### config.mk
export PLATFORM = ihp-sg13g2
export DESIGN_NAME = md_scheduler
export DESIGN_NICKNAME = d
export VERILOG_FILES = /design/src/rtl/md_scheduler.sv
export SDC_FILE = /design/constraint.sdc
export NUM_CORES = 1
export LEC_CHECK = 0
export ABC_AREA = 1
export BUFFER_PORTS_ARGS = -buffer_cell sg13g2_buf_2
export CORE_UTILIZATION = 50
export CTS_BUF_LIST = sg13g2_buf_2
export DETAILED_ROUTE_END_ITERATION = 8
export GPL_ROUTABILITY_DRIVEN = 0
export HOLD_SLACK_MARGIN = 0.02
export PLACE_DENSITY = 0.89
export SETUP_SLACK_MARGIN = 0.3
export SLEW_MARGIN = 20
export SYNTH_ARGS = -nofsm -noshare
export SYNTH_HDL_FRONTEND = slang
export SYNTH_SLANG_ARGS = --single-unit
### constraint.sdc
create_clock -name clk -period 1.9 [get_ports clk]
set_input_delay 0.095 -clock clk [delete_from_list [all_inputs] [get_ports clk]]
set_output_delay 0.095 -clock clk [all_outputs]
set_load 0.02 [all_outputs]
### src/rtl/md_scheduler.sv
`default_nettype none
// +--------------------------------------------------------------------------+
// | Module      : md_scheduler                                               |
// | Description : Sequences one MULT/MULTU/DIV/DIVU at a time onto an        |
// |               external fixed-latency multiplier and an external          |
// |               iterative divider. It returns the {HI,LO} result as a      |
// |               one-cycle completion pulse and stalls decode while an      |
// |               operation is in flight.                                    |
// | Revision    : 1.0  initial release                                       |
// +--------------------------------------------------------------------------+
// | Ports                                                                    |
// |   clk, reset          clock, synchronous active-high reset               |
// |   de_mult_en/div_en   multiply / divide decoded this cycle               |
// |   de_is_signed        signed operation                                   |
// |   de_MD_src1/src2     rs / rt operands                                   |
// |   de_hilo_access      MFHI/MFLO/MTHI/MTLO decoded this cycle             |
// |   flush               decode instruction squashed this cycle             |
// |   mul_*               multiplier launch, operands and result             |
// |   div_*               divider launch, operands, done and result          |
// |   md_busy, md_stall   scheduler occupied / decode must hold              |
// |   wb_MD_complete/res  completion pulse and {HI,LO} result                |
// +--------------------------------------------------------------------------+
module md_scheduler #(
  parameter int MUL_LAT = 2
) (
  input  logic        clk,
  input  logic        reset,
  input  logic        de_mult_en,
  input  logic        de_div_en,
  input  logic        de_is_signed,
  input  logic [31:0] de_MD_src1,
  input  logic [31:0] de_MD_src2,
  input  logic        de_hilo_access,
  input  logic        flush,
  output logic        mul_start,
  output logic        mul_signed,
  output logic [31:0] mul_a,
  output logic [31:0] mul_b,
  input  logic [63:0] mul_result,
  output logic        div_start,
  output logic        div_signed,
  output logic [31:0] div_a,
  output logic [31:0] div_b,
  input  logic        div_done,
  input  logic [63:0] div_result,
  output logic        md_busy,
  output logic        md_stall,
  output logic        wb_MD_complete,
  output logic [63:0] wb_MD_result
);

  localparam logic [1:0] c_idle     = 2'd0;
  localparam logic [1:0] c_mul_wait = 2'd1;
  localparam logic [1:0] c_div_wait = 2'd2;
  localparam logic [1:0] c_done     = 2'd3;

  localparam logic [3:0] c_mul_lat  = 4'(MUL_LAT);

  logic [1:0]  r_state;
  logic [1:0]  w_state_next;
  logic [3:0]  r_cnt;
  logic        r_div_issued;
  logic        r_signed;
  logic [31:0] r_src_a;
  logic [31:0] r_src_b;
  logic [63:0] r_result;

  logic        w_accept;
  logic        w_div_by_zero;

  // Flush only blocks a new accept; anything already in flight belongs to an
  // older instruction and runs to completion.
  assign w_accept      = (r_state == c_idle) & (de_mult_en | de_div_en) & ~flush;
  assign w_div_by_zero = (de_MD_src2 == 32'd0);

  // State register
  always_ff @(posedge clk) begin
    if (reset) begin
      r_state <= c_idle;
    end else begin
      r_state <= w_state_next;
    end
  end

  // Next-state logic; mult wins when both enables are high.
  always_comb begin
    w_state_next = r_state;
    case (r_state)
      c_idle: begin
        if (w_accept) begin
          if (de_mult_en) begin
            w_state_next = c_mul_wait;
          end else if (w_div_by_zero) begin
            w_state_next = c_done;
          end else begin
            w_state_next = c_div_wait;
          end
        end
      end
      c_mul_wait: begin
        if (r_cnt == c_mul_lat) begin
          w_state_next = c_done;
        end
      end
      c_div_wait: begin
        if (div_done) begin
          w_state_next = c_done;
        end
      end
      default: begin
        w_state_next = c_idle;
      end
    endcase
  end

  // Operand, counter and result registers
  always_ff @(posedge clk) begin
    if (reset) begin
      r_cnt        <= 4'd0;
      r_div_issued <= 1'b0;
      r_signed     <= 1'b0;
      r_src_a      <= 32'd0;
      r_src_b      <= 32'd0;
      r_result     <= 64'd0;
    end else begin
      if (w_accept) begin
        r_signed     <= de_is_signed;
        r_src_a      <= de_MD_src1;
        r_src_b      <= de_MD_src2;
        r_cnt        <= 4'd0;
        r_div_issued <= 1'b0;
        // Divide by zero never reaches the divider: HI keeps the dividend,
        // LO is all ones.
        if (!de_mult_en && w_div_by_zero) begin
          r_result <= {de_MD_src1, 32'hFFFF_FFFF};
        end
      end
      case (r_state)
        c_mul_wait: begin
          r_cnt <= r_cnt + 4'd1;
          if (r_cnt == c_mul_lat) begin
            r_result <= mul_result;
          end
        end
        c_div_wait: begin
          r_div_issued <= 1'b1;
          if (div_done) begin
            r_result <= {div_result[63:32], div_result[31:0]};
          end
        end
        default: begin
        end
      endcase
    end
  end

  // Output decode; md_stall is the only output with an input path.
  always_comb begin
    mul_start      = (r_state == c_mul_wait) & (r_cnt == 4'd0);
    div_start      = (r_state == c_div_wait) & ~r_div_issued;
    md_busy        = (r_state != c_idle);
    wb_MD_complete = (r_state == c_done);
    // DONE is covered too so a HI/LO access cannot race the completion write.
    md_stall       = (de_mult_en | de_div_en | de_hilo_access) &
                     (r_state != c_idle) & ~reset;
  end

  assign mul_signed   = r_signed;
  assign mul_a        = r_src_a;
  assign mul_b        = r_src_b;
  assign div_signed   = r_signed;
  assign div_a        = r_src_a;
  assign div_b        = r_src_b;
  assign wb_MD_result = r_result;

endmodule
`default_nettype wire

### ihp-sg13g2_excerpts/config.mk
# From ihp-sg13g2/config.mk (excerpt)
# A value set with ?= is a default, which the design's own settings replace.
export DONT_USE_CELLS += \
sg13g2_lgcp_1 \
sg13g2_sighold \
sg13g2_slgcp_1 \
sg13g2_dfrbp_2
export CORE_MARGIN ?= 17.5
export PLACE_DENSITY ?= 0.65
export MIN_ROUTING_LAYER    ?= Metal2
export MAX_ROUTING_LAYER    ?= Metal5
### ihp-sg13g2_excerpts/tech.lef
# From ihp-sg13g2/lef/sg13g2_tech.lef (excerpt)
LAYER Metal1
  TYPE ROUTING ;
  DIRECTION HORIZONTAL ;
  PITCH 0.42 ;
  WIDTH 0.16 ;
END Metal1
LAYER Metal2
  TYPE ROUTING ;
  DIRECTION VERTICAL ;
  PITCH 0.48 ;
  WIDTH 0.20 ;
END Metal2
LAYER Metal3
  TYPE ROUTING ;
  DIRECTION HORIZONTAL ;
  PITCH 0.42 ;
  WIDTH 0.20 ;
END Metal3
LAYER Metal4
  TYPE ROUTING ;
  DIRECTION VERTICAL ;
  PITCH 0.48 ;
  WIDTH 0.20 ;
END Metal4
LAYER Metal5
  TYPE ROUTING ;
  DIRECTION HORIZONTAL ;
  PITCH 0.42 ;
  WIDTH 0.20 ;
END Metal5
# From ihp-sg13g2/lef/sg13g2_stdcell.lef (excerpt)
SITE CoreSite
  CLASS CORE ;
  SIZE 0.48 BY 3.78 ;
END CoreSite
### ihp-sg13g2_excerpts/setRC.tcl
# From ihp-sg13g2/setRC.tcl (excerpt)
# kohm/um and pF/um, for estimates until the routed wires are extracted.
set_layer_rc -layer Metal2 -resistance 2.53519E-03 -capacitance 1.69121E-04
set_layer_rc -layer Metal3 -resistance 1.54329E-03 -capacitance 1.82832E-04
set_layer_rc -layer Metal4 -resistance 6.31424E-04 -capacitance 1.66454E-04
set_layer_rc -layer Metal5 -resistance 6.84051E-04 -capacitance 8.57431E-05
set_wire_rc -signal -resistance 2.07259E-03 -capacitance 1.73072E-04
set_wire_rc -clock -resistance 2.48603E-03 -capacitance 1.44812E-04
### ihp-sg13g2_excerpts/cells.lib
/* An excerpt, not the whole library; the values are those that the flow read. Cells: for some kinds
   of gate, the type with the most total area after synthesis (run 1). Some cells of the worst setup
   path after layout (run 1) are included. Delay tables are given for some arcs of that path, cut to
   the rows and columns near its slews and loads. Other cells, attributes and tables are omitted. */
/* ihp-sg13g2/lib/sg13g2_stdcell_typ_1p20V_25C.lib */
library (sg13g2_stdcell_typ_1p20V_25C) {
  delay_model : table_lookup;
  capacitive_load_unit (1,pf);
  leakage_power_unit : "1pW";
  time_unit : "1ns";
  voltage_unit : "1V";
  nom_temperature : 25;
  nom_voltage : 1.2;
  operating_conditions (sg13g2_stdcell_typ_1p20V_25C) {
    process : 1;
    temperature : 25;
    voltage : 1.2;
  }
  lu_table_template (TIMING_DELAY_7x7ds1) {
    variable_1 : input_net_transition;
    variable_2 : total_output_net_capacitance;
  }
  cell (sg13g2_a21oi_1) {
    area : 9.072;
    cell_leakage_power : 114.477;
    pin (Y) {
      direction : "output";
      function : "!((A1*A2)+B1)";
      timing () {
        related_pin : "A2";
        timing_sense : negative_unate;
        timing_type : combinational;
        cell_rise (TIMING_DELAY_7x7ds1) {
          index_1 ("0.0966, 0.174");
          index_2 ("0.001, 0.0234");
          values ( \
            "0.0831245, 0.219637", \
            "0.100136, 0.247476" \
          );
        }
      }
    }
    pin (A1) {
      direction : "input";
      capacitance : 0.00301392;
    }
    pin (A2) {
      direction : "input";
      capacitance : 0.00304949;
    }
    pin (B1) {
      direction : "input";
      capacitance : 0.00287829;
    }
  }
  cell (sg13g2_buf_1) {
    area : 7.2576;
    pin (X) {
      direction : "output";
      function : "A";
      timing () {
        related_pin : "A";
        timing_sense : positive_unate;
        timing_type : combinational;
        cell_rise (TIMING_DELAY_7x7ds1) {
          index_1 ("0.0186, 0.0966, 0.174, 0.3294");
          index_2 ("0.0234, 0.039");
          values ( \
            "0.115315, 0.158891", \
            "0.149228, 0.192875", \
            "0.170779, 0.214343", \
            "0.202704, 0.246186" \
          );
        }
      }
    }
    pin (A) {
      direction : "input";
      capacitance : 0.00226339;
    }
  }
  cell (sg13g2_dfrbpq_1) {
    area : 48.9888;
    cell_leakage_power : 510.516;
    pin (Q) {
      direction : "output";
      function : "IQ";
    }
    pin (CLK) {
      direction : "input";
      capacitance : 0.00276968;
    }
    pin (D) {
      direction : "input";
      capacitance : 0.00141962;
    }
    pin (RESET_B) {
      direction : "input";
      capacitance : 0.00508666;
    }
    ff (IQ,IQN) {
      clear : "RESET_B'";
      clocked_on : "CLK";
      next_state : "D";
    }
  }
  cell (sg13g2_dfrbpq_2) {
    area : 50.8032;
    pin (Q) {
      direction : "output";
      function : "IQ";
      timing () {
        related_pin : "CLK";
        timing_sense : non_unate;
        timing_type : rising_edge;
        cell_rise (TIMING_DELAY_7x7ds1) {
          index_1 ("0.0186, 0.0966, 0.174");
          index_2 ("0.001, 0.0468, 0.078");
          values ( \
            "0.167479, 0.239245, 0.282804", \
            "0.205028, 0.276785, 0.320311", \
            "0.230715, 0.302456, 0.345941" \
          );
        }
      }
    }
    pin (CLK) {
      direction : "input";
      capacitance : 0.00277906;
    }
    pin (D) {
      direction : "input";
      capacitance : 0.00142328;
    }
    pin (RESET_B) {
      direction : "input";
      capacitance : 0.00513072;
    }
    ff (IQ,IQN) {
      clear : "RESET_B'";
      clocked_on : "CLK";
      next_state : "D";
    }
  }
  cell (sg13g2_nand2_1) {
    area : 7.2576;
    cell_leakage_power : 81.2456;
    pin (Y) {
      direction : "output";
      function : "!(A*B)";
    }
    pin (A) {
      direction : "input";
      capacitance : 0.00288593;
    }
    pin (B) {
      direction : "input";
      capacitance : 0.00297812;
    }
  }
  cell (sg13g2_nor2_2) {
    area : 10.8864;
    pin (Y) {
      direction : "output";
      function : "!(A+B)";
      timing () {
        related_pin : "A";
        timing_sense : negative_unate;
        timing_type : combinational;
        cell_rise (TIMING_DELAY_7x7ds1) {
          index_1 ("0.0186, 0.0966");
          index_2 ("0.0234, 0.039");
          values ( \
            "0.106203, 0.15156", \
            "0.136898, 0.183051" \
          );
        }
      }
    }
    pin (A) {
      direction : "input";
      capacitance : 0.00580332;
    }
    pin (B) {
      direction : "input";
      capacitance : 0.00560432;
    }
  }
}
== The excerpt's cells in the synthesized netlist (run 1) ==
Instances and area
  dfrbpq_1: count 136, area of all instances 6662.5 µm²
  a21oi_1: count 136, area of all instances 1233.8 µm²
  nand2_1: count 145, area of all instances 1052.4 µm²
  buf_1: count 101, area of all instances 733.0 µm²
  nor2_2: count 5, area of all instances 54.4 µm²
  types not in the excerpt (17): count 415, area of all instances 3697.1 µm²
  total: count 938, area of all instances 13433.2 µm²

== Slew, load and delay along the final worst setup path (run 1) ==
Extracted parasitics: loads include the wires, and delays are computed at the effective capacitance, not at the whole load.
Start of the path
  kind: reg2reg
  launch clock arrival: 0.4338 ns
Arc by arc
  dfrbpq_2: arc CLK to Q, edge in and out rise to rise, wire delay to the input 0.0000 ns, input transition 0.0603 ns, output load 0.0194 pF, cell delay 0.2163 ns
  inv_1: arc A to Y, edge in and out rise to fall, wire delay to the input 0.0001 ns, input transition 0.0517 ns, output load 0.0065 pF, cell delay 0.0437 ns
  nor2_2: arc A to Y, edge in and out fall to rise, wire delay to the input 0.0000 ns, input transition 0.0313 ns, output load 0.0255 pF, cell delay 0.1171 ns
  nand2_1: arc A to Y, edge in and out rise to fall, wire delay to the input 0.0003 ns, input transition 0.1204 ns, output load 0.0157 pF, cell delay 0.1354 ns
  nor2_2: arc B to Y, edge in and out fall to rise, wire delay to the input 0.0001 ns, input transition 0.1141 ns, output load 0.0237 pF, cell delay 0.1404 ns
  buf_8: arc A to X, edge in and out rise to rise, wire delay to the input 0.0006 ns, input transition 0.1216 ns, output load 0.0520 pF, cell delay 0.1215 ns
  buf_1: arc A to X, edge in and out rise to rise, wire delay to the input 0.0010 ns, input transition 0.0417 ns, output load 0.0368 pF, cell delay 0.1624 ns
  buf_1: arc A to X, edge in and out rise to rise, wire delay to the input 0.0006 ns, input transition 0.1553 ns, output load 0.0344 pF, cell delay 0.1957 ns
  a22oi_1: arc B2 to Y, edge in and out rise to fall, wire delay to the input 0.0012 ns, input transition 0.1463 ns, output load 0.0154 pF, cell delay 0.1487 ns
  a21oi_1: arc A2 to Y, edge in and out fall to rise, wire delay to the input 0.0003 ns, input transition 0.1278 ns, output load 0.0022 pF, cell delay 0.0978 ns
At the end point
  arrival: 1.8170 ns
  required time: 2.2048 ns
  setup slack: 0.3878 ns

==> out/results.tsv, run 1 <==
metric	value	unit
Tapcell Cnt	0	
WL Metal3	22.31	mm
top layer in use	Metal5	
violated checks	fanout limit	
Yosys top cell by area	dfrbpq_1	
Syn. warnings	1	
Hold Vio Cnt, Final	0	
proportion of layout cells with a drive suffix above 1	29.56	%
Area after DPL	0.01762	mm2
Vias	10021	
max frequency	0.6613	GHz
CTS clk-pin slew, worst paths	0.06	ns
clock power share	14.0	%
height of the die	198.9	um
Arr. time, crit path	1.82	ns
worst setup margin	0.3878	ns
worst slack, placed	0.2958	ns
grt ovf	0	
I/O pin total	399	
RSZ-0062 raised after global routing	no	
DR pass1 iterations	5	
WL Metal2	24.93	mm
FILL cells	858	
All-Layer GR Usage	17.48	%
Combinational Power Share	34.9	%
Critical Path Sink Type	register	
Metal4 Wirelength	6.295	mm
critical path type	register to register	
Wirelength per Cell	31.59	um
dpl hpwl	31.35	mm
Worst Max-Slew Pin Slew	0.4128	ns
Placement Rows	42	
maximum clock insertion buffer count	3	
number of global-route vias before repair	9680	
Psw	2.966	mW
die width	198.9	um
Sw Share	31.60	%
worst skew pair latency	0.46	ns
Hold Path Cell Cnt	5	
first-pass GRT wire length	76.94	mm
ranking of synthesized cells by area	dfrbpq_1, a21oi_1, nand2_1, buf_1, a22oi_1	
Routed Wire Length	53.64	mm
#FFs+latches synth	136	
Final Cycle Share	79.59	%
Hold Path Class	input pin to register	
Static Leak	498.8	nW
sequential area share after synthesis	49.60	%
hold_ws	0.06339	ns
sequential share of power	51.1	%
synth unique cells	22	
PortBufs	398	
critical path required time	2.20	ns
final net count	1892	
Antenna diodes	0	
max-slew violations	0	
drt initial violations	1136	
kind of start point of the critical path	register	
status	finished, violations left	
Syn Inst Count	938	
drt drc	0	
max cap viols	0	
DP Cell Count	1434	
CTS Root Cell	buf_2	
core area	0.02591	mm2
Clock Skews	0.02519	ns
r2r worst-path depth	9	
DR vias/cell	5.902	
setup violators final	0	
largest net degree at the start of global routing	17	
CTS tree	built	
Relative slew margins	83.54	%
initial core utilization	51.86	%
cell area after layout	0.02149	mm2
Syn Area/Cell	14.32	um2
Num CTS Buffers	49	
Die ar.	0.03957	mm2
Area Growth Syn to Fin	59.92	%
antenna violations before repair	0	
Setup TNS	0	ns
register area	0.006668	mm2
max-fanout violation count	1	
PwrDens	437.0	mW/mm2
CP max FO	8	
remaining antenna violation count after routing	0	
area share of the largest cell type after synthesis	49.60	%
total power	9.388	mW
final design utilization	82.93	%
Non-Filler Instances	1698	
Sinks on Clock Net	136	
footprint of the multi-input gates	0.004990	mm2
htree depth	5	
synthesized cell area	0.01344	mm2
Final min period	1.512	ns
Worst VDD drop	6642	uV
cell-internal power	6.421	mW
## flip-flops by register name, indices dropped and copies added (netlist names)
name,cells
div_a,32
r_cnt,4
div_signed,1
wb_MD_result,64
r_state,2
div_b,32
r_div_issued,1
## metal layers
metal | GRT usage [%] | vias up
Metal5 | 0.05347 | -
Metal4 | 3.312 | 11
Metal3 | 25.40 | 831
Metal2 | 43.39 | 4738
Metal1 | - | 4441
## power by group through the flow
stage,Sequential [mW],Combinational [mW],Clock [mW]
2_1_floorplan,5.01,1.56,0
6_report,4.79,3.28,1.32
5_1_grt,4.82,3.48,1.43
3_5_place_dp,4.81,2.76,0
3_3_place_gp,4.80,2.72,0
4_1_cts,4.75,3.05,1.25
## repair_timing
action                                  CTS  global route
setup buffers                             0             6
hold endpoints to repair                131             0
hold buffers                            201             0
endpoints found under the setup margin    0            59
gates resized for setup                   0            11
## synth_stat cells, drive strengths merged
cell type,count
dfrbpq,136
nor2,31
a21oi,136
buf,130
nor4,1
nor3,38
o21ai,37
a22oi,64
tiehi,1
nand3,4
nand2b,64
nor2b,35
inv,114
nand2,147
## cell type report
class,count,share of cell area (%)
Inverter,114,2.922
Timing Repair Buffer,698,35.96
Clock buffer,49,2.069
Clock inverter,8,0.2027
Tie cell,136,4.594
Sequential cell,136,31.03
Multi-Input combinational cell,557,23.22
## cell families (layout without fill, tap and decap cells)
logic type / after synthesis / count (layout) / synth area share (%)
other: 1 / 136 / 0.05403
flip-flops: 136 / 136 / 49.60
AO/OA/AOI/OAI: 237 / 237 / 16.85
buffers and inverters: 244 / 869 / 13.25
AND/OR/NAND/NOR: 320 / 320 / 20.25
## path summary, 6_finish.rpt
path	startpoint	end	slack [ns]
worst max register to register	r_state[0]$_SDFFE_PP0P_	wb_MD_result[55]$_SDFF_PP0_	0.39
worst min-delay path	flush	div_a[29]$_SDFFE_PP0P_	0.06
worst min register to register	div_a[27]$_SDFFE_PP0P_	div_a[27]$_SDFFE_PP0P_	0.31
worst max-delay path	r_state[0]$_SDFFE_PP0P_	wb_MD_result[55]$_SDFF_PP0_	0.39
## critical path, cell delays in order, from the launching register on
cell      delay, ns
dfrbpq_2       0.22
inv_1          0.04
nor2_2         0.12
nand2_1        0.14
nor2_2         0.14
buf_8          0.12
buf_1          0.16
buf_1          0.20
a22oi_1        0.15
a21oi_1        0.10
## layout by cell type (no fill, tap or decap), types with 6 or more instances in the layout
master / synthesis / final
nor3_1: 38 / 38
buf_2: 13 / 458
buf_1: 101 / 80
dfrbpq_1: 136 / 133
nor2_1: 26 / 25
tiehi: 1 / 136
a22oi_1: 64 / 64
inv_1: 112 / 118
nand2b_1: 44 / 44
nor2b_1: 34 / 34
nor2_2: 5 / 6
nand2b_2: 20 / 20
a21oi_1: 136 / 136
nand2_1: 145 / 145
o21ai_1: 37 / 37
dlygate4sd3_1: 0 / 201
No activity file was read; power rests on OpenSTA's default activity.
==> inputs of run 2 (changes only) <==
--- a/config.mk
+++ b/config.mk
@@ -7,12 +7,12 @@
 export LEC_CHECK = 0
 export ABC_AREA = 1
 export BUFFER_PORTS_ARGS = -buffer_cell sg13g2_buf_2
-export CORE_UTILIZATION = 50
+export CORE_UTILIZATION = 44
 export CTS_BUF_LIST = sg13g2_buf_2
 export DETAILED_ROUTE_END_ITERATION = 8
 export GPL_ROUTABILITY_DRIVEN = 0
 export HOLD_SLACK_MARGIN = 0.02
-export PLACE_DENSITY = 0.89
+export PLACE_DENSITY = 0.83
 export SETUP_SLACK_MARGIN = 0.3
 export SLEW_MARGIN = 20
 export SYNTH_ARGS = -nofsm -noshare
==> constraint.sdc (replaced) <==
create_clock -name clk -period 1.35 [get_ports clk]
set_input_delay 0.0675 -clock clk [delete_from_list [all_inputs] [get_ports clk]]
set_output_delay 0.0675 -clock clk [all_outputs]
set_load 0.02 [all_outputs]
==> out/results.tsv, run 2 (synthesized netlist as in run 1, its figures left out) <==
metric	value	unit
antenna violations before repair	0	
Die ar.	0.04399	mm2
die width	209.7	um
max frequency	0.7452	GHz
Clock Skews	0.04988	ns
FILL cells	947	
Setup TNS	0	ns
grt ovf	0	
All-Layer GR Usage	16.11	%
dpl hpwl	32.34	mm
I/O pin total	399	
height of the die	209.7	um
Wirelength per Cell	34.10	um
critical path type	register to register	
cell area after layout	0.02433	mm2
WL Metal3	24.46	mm
maximum clock insertion buffer count	3	
Arr. time, crit path	1.65	ns
Sw Share	31.18	%
hold_ws	0.07381	ns
worst setup margin	0.008106	ns
max-slew violations	0	
core area	0.02964	mm2
max FFs per register	64	
Placement Rows	45	
max-fanout violation count	1	
Antenna diodes	0	
Non-Filler Instances	1753	
Hold Vio Cnt, Final	0	
DR pass1 iterations	5	
kind of start point of the critical path	register	
drt drc	0	
Static Leak	626.2	nW
DR vias/cell	5.958	
proportion of layout cells with a drive suffix above 1	43.70	%
largest net degree at the start of global routing	17	
CTS tree	built	
leading cell type in the layout, fill and taps excluded	buf_2	
status	finished, violations left	
Area Growth Syn to Fin	81.12	%
DP Cell Count	1450	
Hold Path Class	input pin to register	
final design utilization	82.11	%
CTS Root Cell	buf_2	
Worst VDD drop	9180	uV
Sinks on Clock Net	136	
PortBufs	398	
remaining antenna violation count after routing	0	
Final Cycle Share	99.40	%
critical path required time	1.66	ns
Psw	4.923	mW
cell-internal power	10.87	mW
CTS clk-pin slew, worst paths	0.06	ns
RSZ-0062 raised after global routing	yes	
Num CTS Buffers	49	
max cap viols	0	
Worst Max-Slew Pin Slew	0.2878	ns
initial core utilization	45.33	%
most frequent cells in the layout	buf_2, dlygate4sd3_1, tiehi, dfrbpq_1, inv_1	
clock power share	11.9	%
Relative slew margins	88.52	%
CP max FO	8	
Area after DPL	0.01781	mm2
worst skew pair latency	0.48	ns
Tapcell Cnt	0	
Vias	10444	
worst slack, placed	0.03976	ns
Final min period	1.342	ns
PwrDens	648.9	mW/mm2
htree depth	5	
drt initial violations	884	
Combinational Power Share	45.3	%
WL Metal2	27.69	mm
setup violators final	0	
Metal4 Wirelength	7.466	mm
final net count	1947	
total power	15.79	mW
violated checks	fanout limit	
Critical Path Sink Type	register	
sequential share of power	42.8	%
Routed Wire Length	59.77	mm
number of global-route vias before repair	9961	
first-pass GRT wire length	79.23	mm
[run 2: power by group through the flow]
stage | Clock [mW] | Sequential, mW | Combinational (mW)
6_report | 1.88 | 6.75 | 7.16
4_1_cts | 1.78 | 6.70 | 5.86
2_1_floorplan | 0 | 7.05 | 2.20
3_5_place_dp | 0 | 6.79 | 3.97
5_1_grt | 2.05 | 6.79 | 7.45
3_3_place_gp | 0 | 6.77 | 3.90
[run 2: layer usage]
metal	global-route usage, %	share of wire [%]	vias to the layer above
Metal1	-	-	4563
Metal2	39.72	46	4963
Metal3	23.74	41	895
Metal4	3.112	12	23
Metal5	0	0.26	-
[run 2: worst max-delay path, cell delays in order, from the launching register on]
cell      delay, ns
dfrbpq_2       0.21
buf_1          0.08
nor2_2         0.08
nand2_2        0.08
inv_4          0.06
nand3_1        0.12
buf_8          0.14
buf_8          0.09
buf_8          0.09
nand2_1        0.07
nand2_1        0.07
a21oi_1        0.10
[run 2: path summary, 6_finish.rpt]
check,slack [ns],depth (start not counted),startpoint,end
min,0.07,7,flush,div_b[21]$_SDFFE_PP0P_
max reg2reg,0.008,11,r_state[1]$_SDFFE_PP0P_,wb_MD_result[54]$_SDFF_PP0_
min reg2reg,0.31,2,div_b[22]$_SDFFE_PP0P_,div_b[22]$_SDFFE_PP0P_
max,0.008,11,r_state[1]$_SDFFE_PP0P_,wb_MD_result[54]$_SDFF_PP0_
[run 2: layout make-up]
type | count | area (um2) | area share (%)
flip-flops and latches | 136 | 6672 | 27.42
multi-input cells | 557 | 5853 | 24.05
clock inverters | 8 | 43.55 | 0.1789
repair buffers | 753 | 9691 | 39.82
clock buffers | 49 | 444.5 | 1.827
tie cells | 136 | 987.0 | 4.056
inverters | 114 | 644.1 | 2.647
[run 2: what timing repair did]
item                                   4_1_cts  5_1_grt
pin swaps                                   51       44
setup endpoints to repair                  108      128
hold buffers                               196        0
endpoints found under the hold margin      132        0
resized for setup                          200      170
setup buffers                               28       22
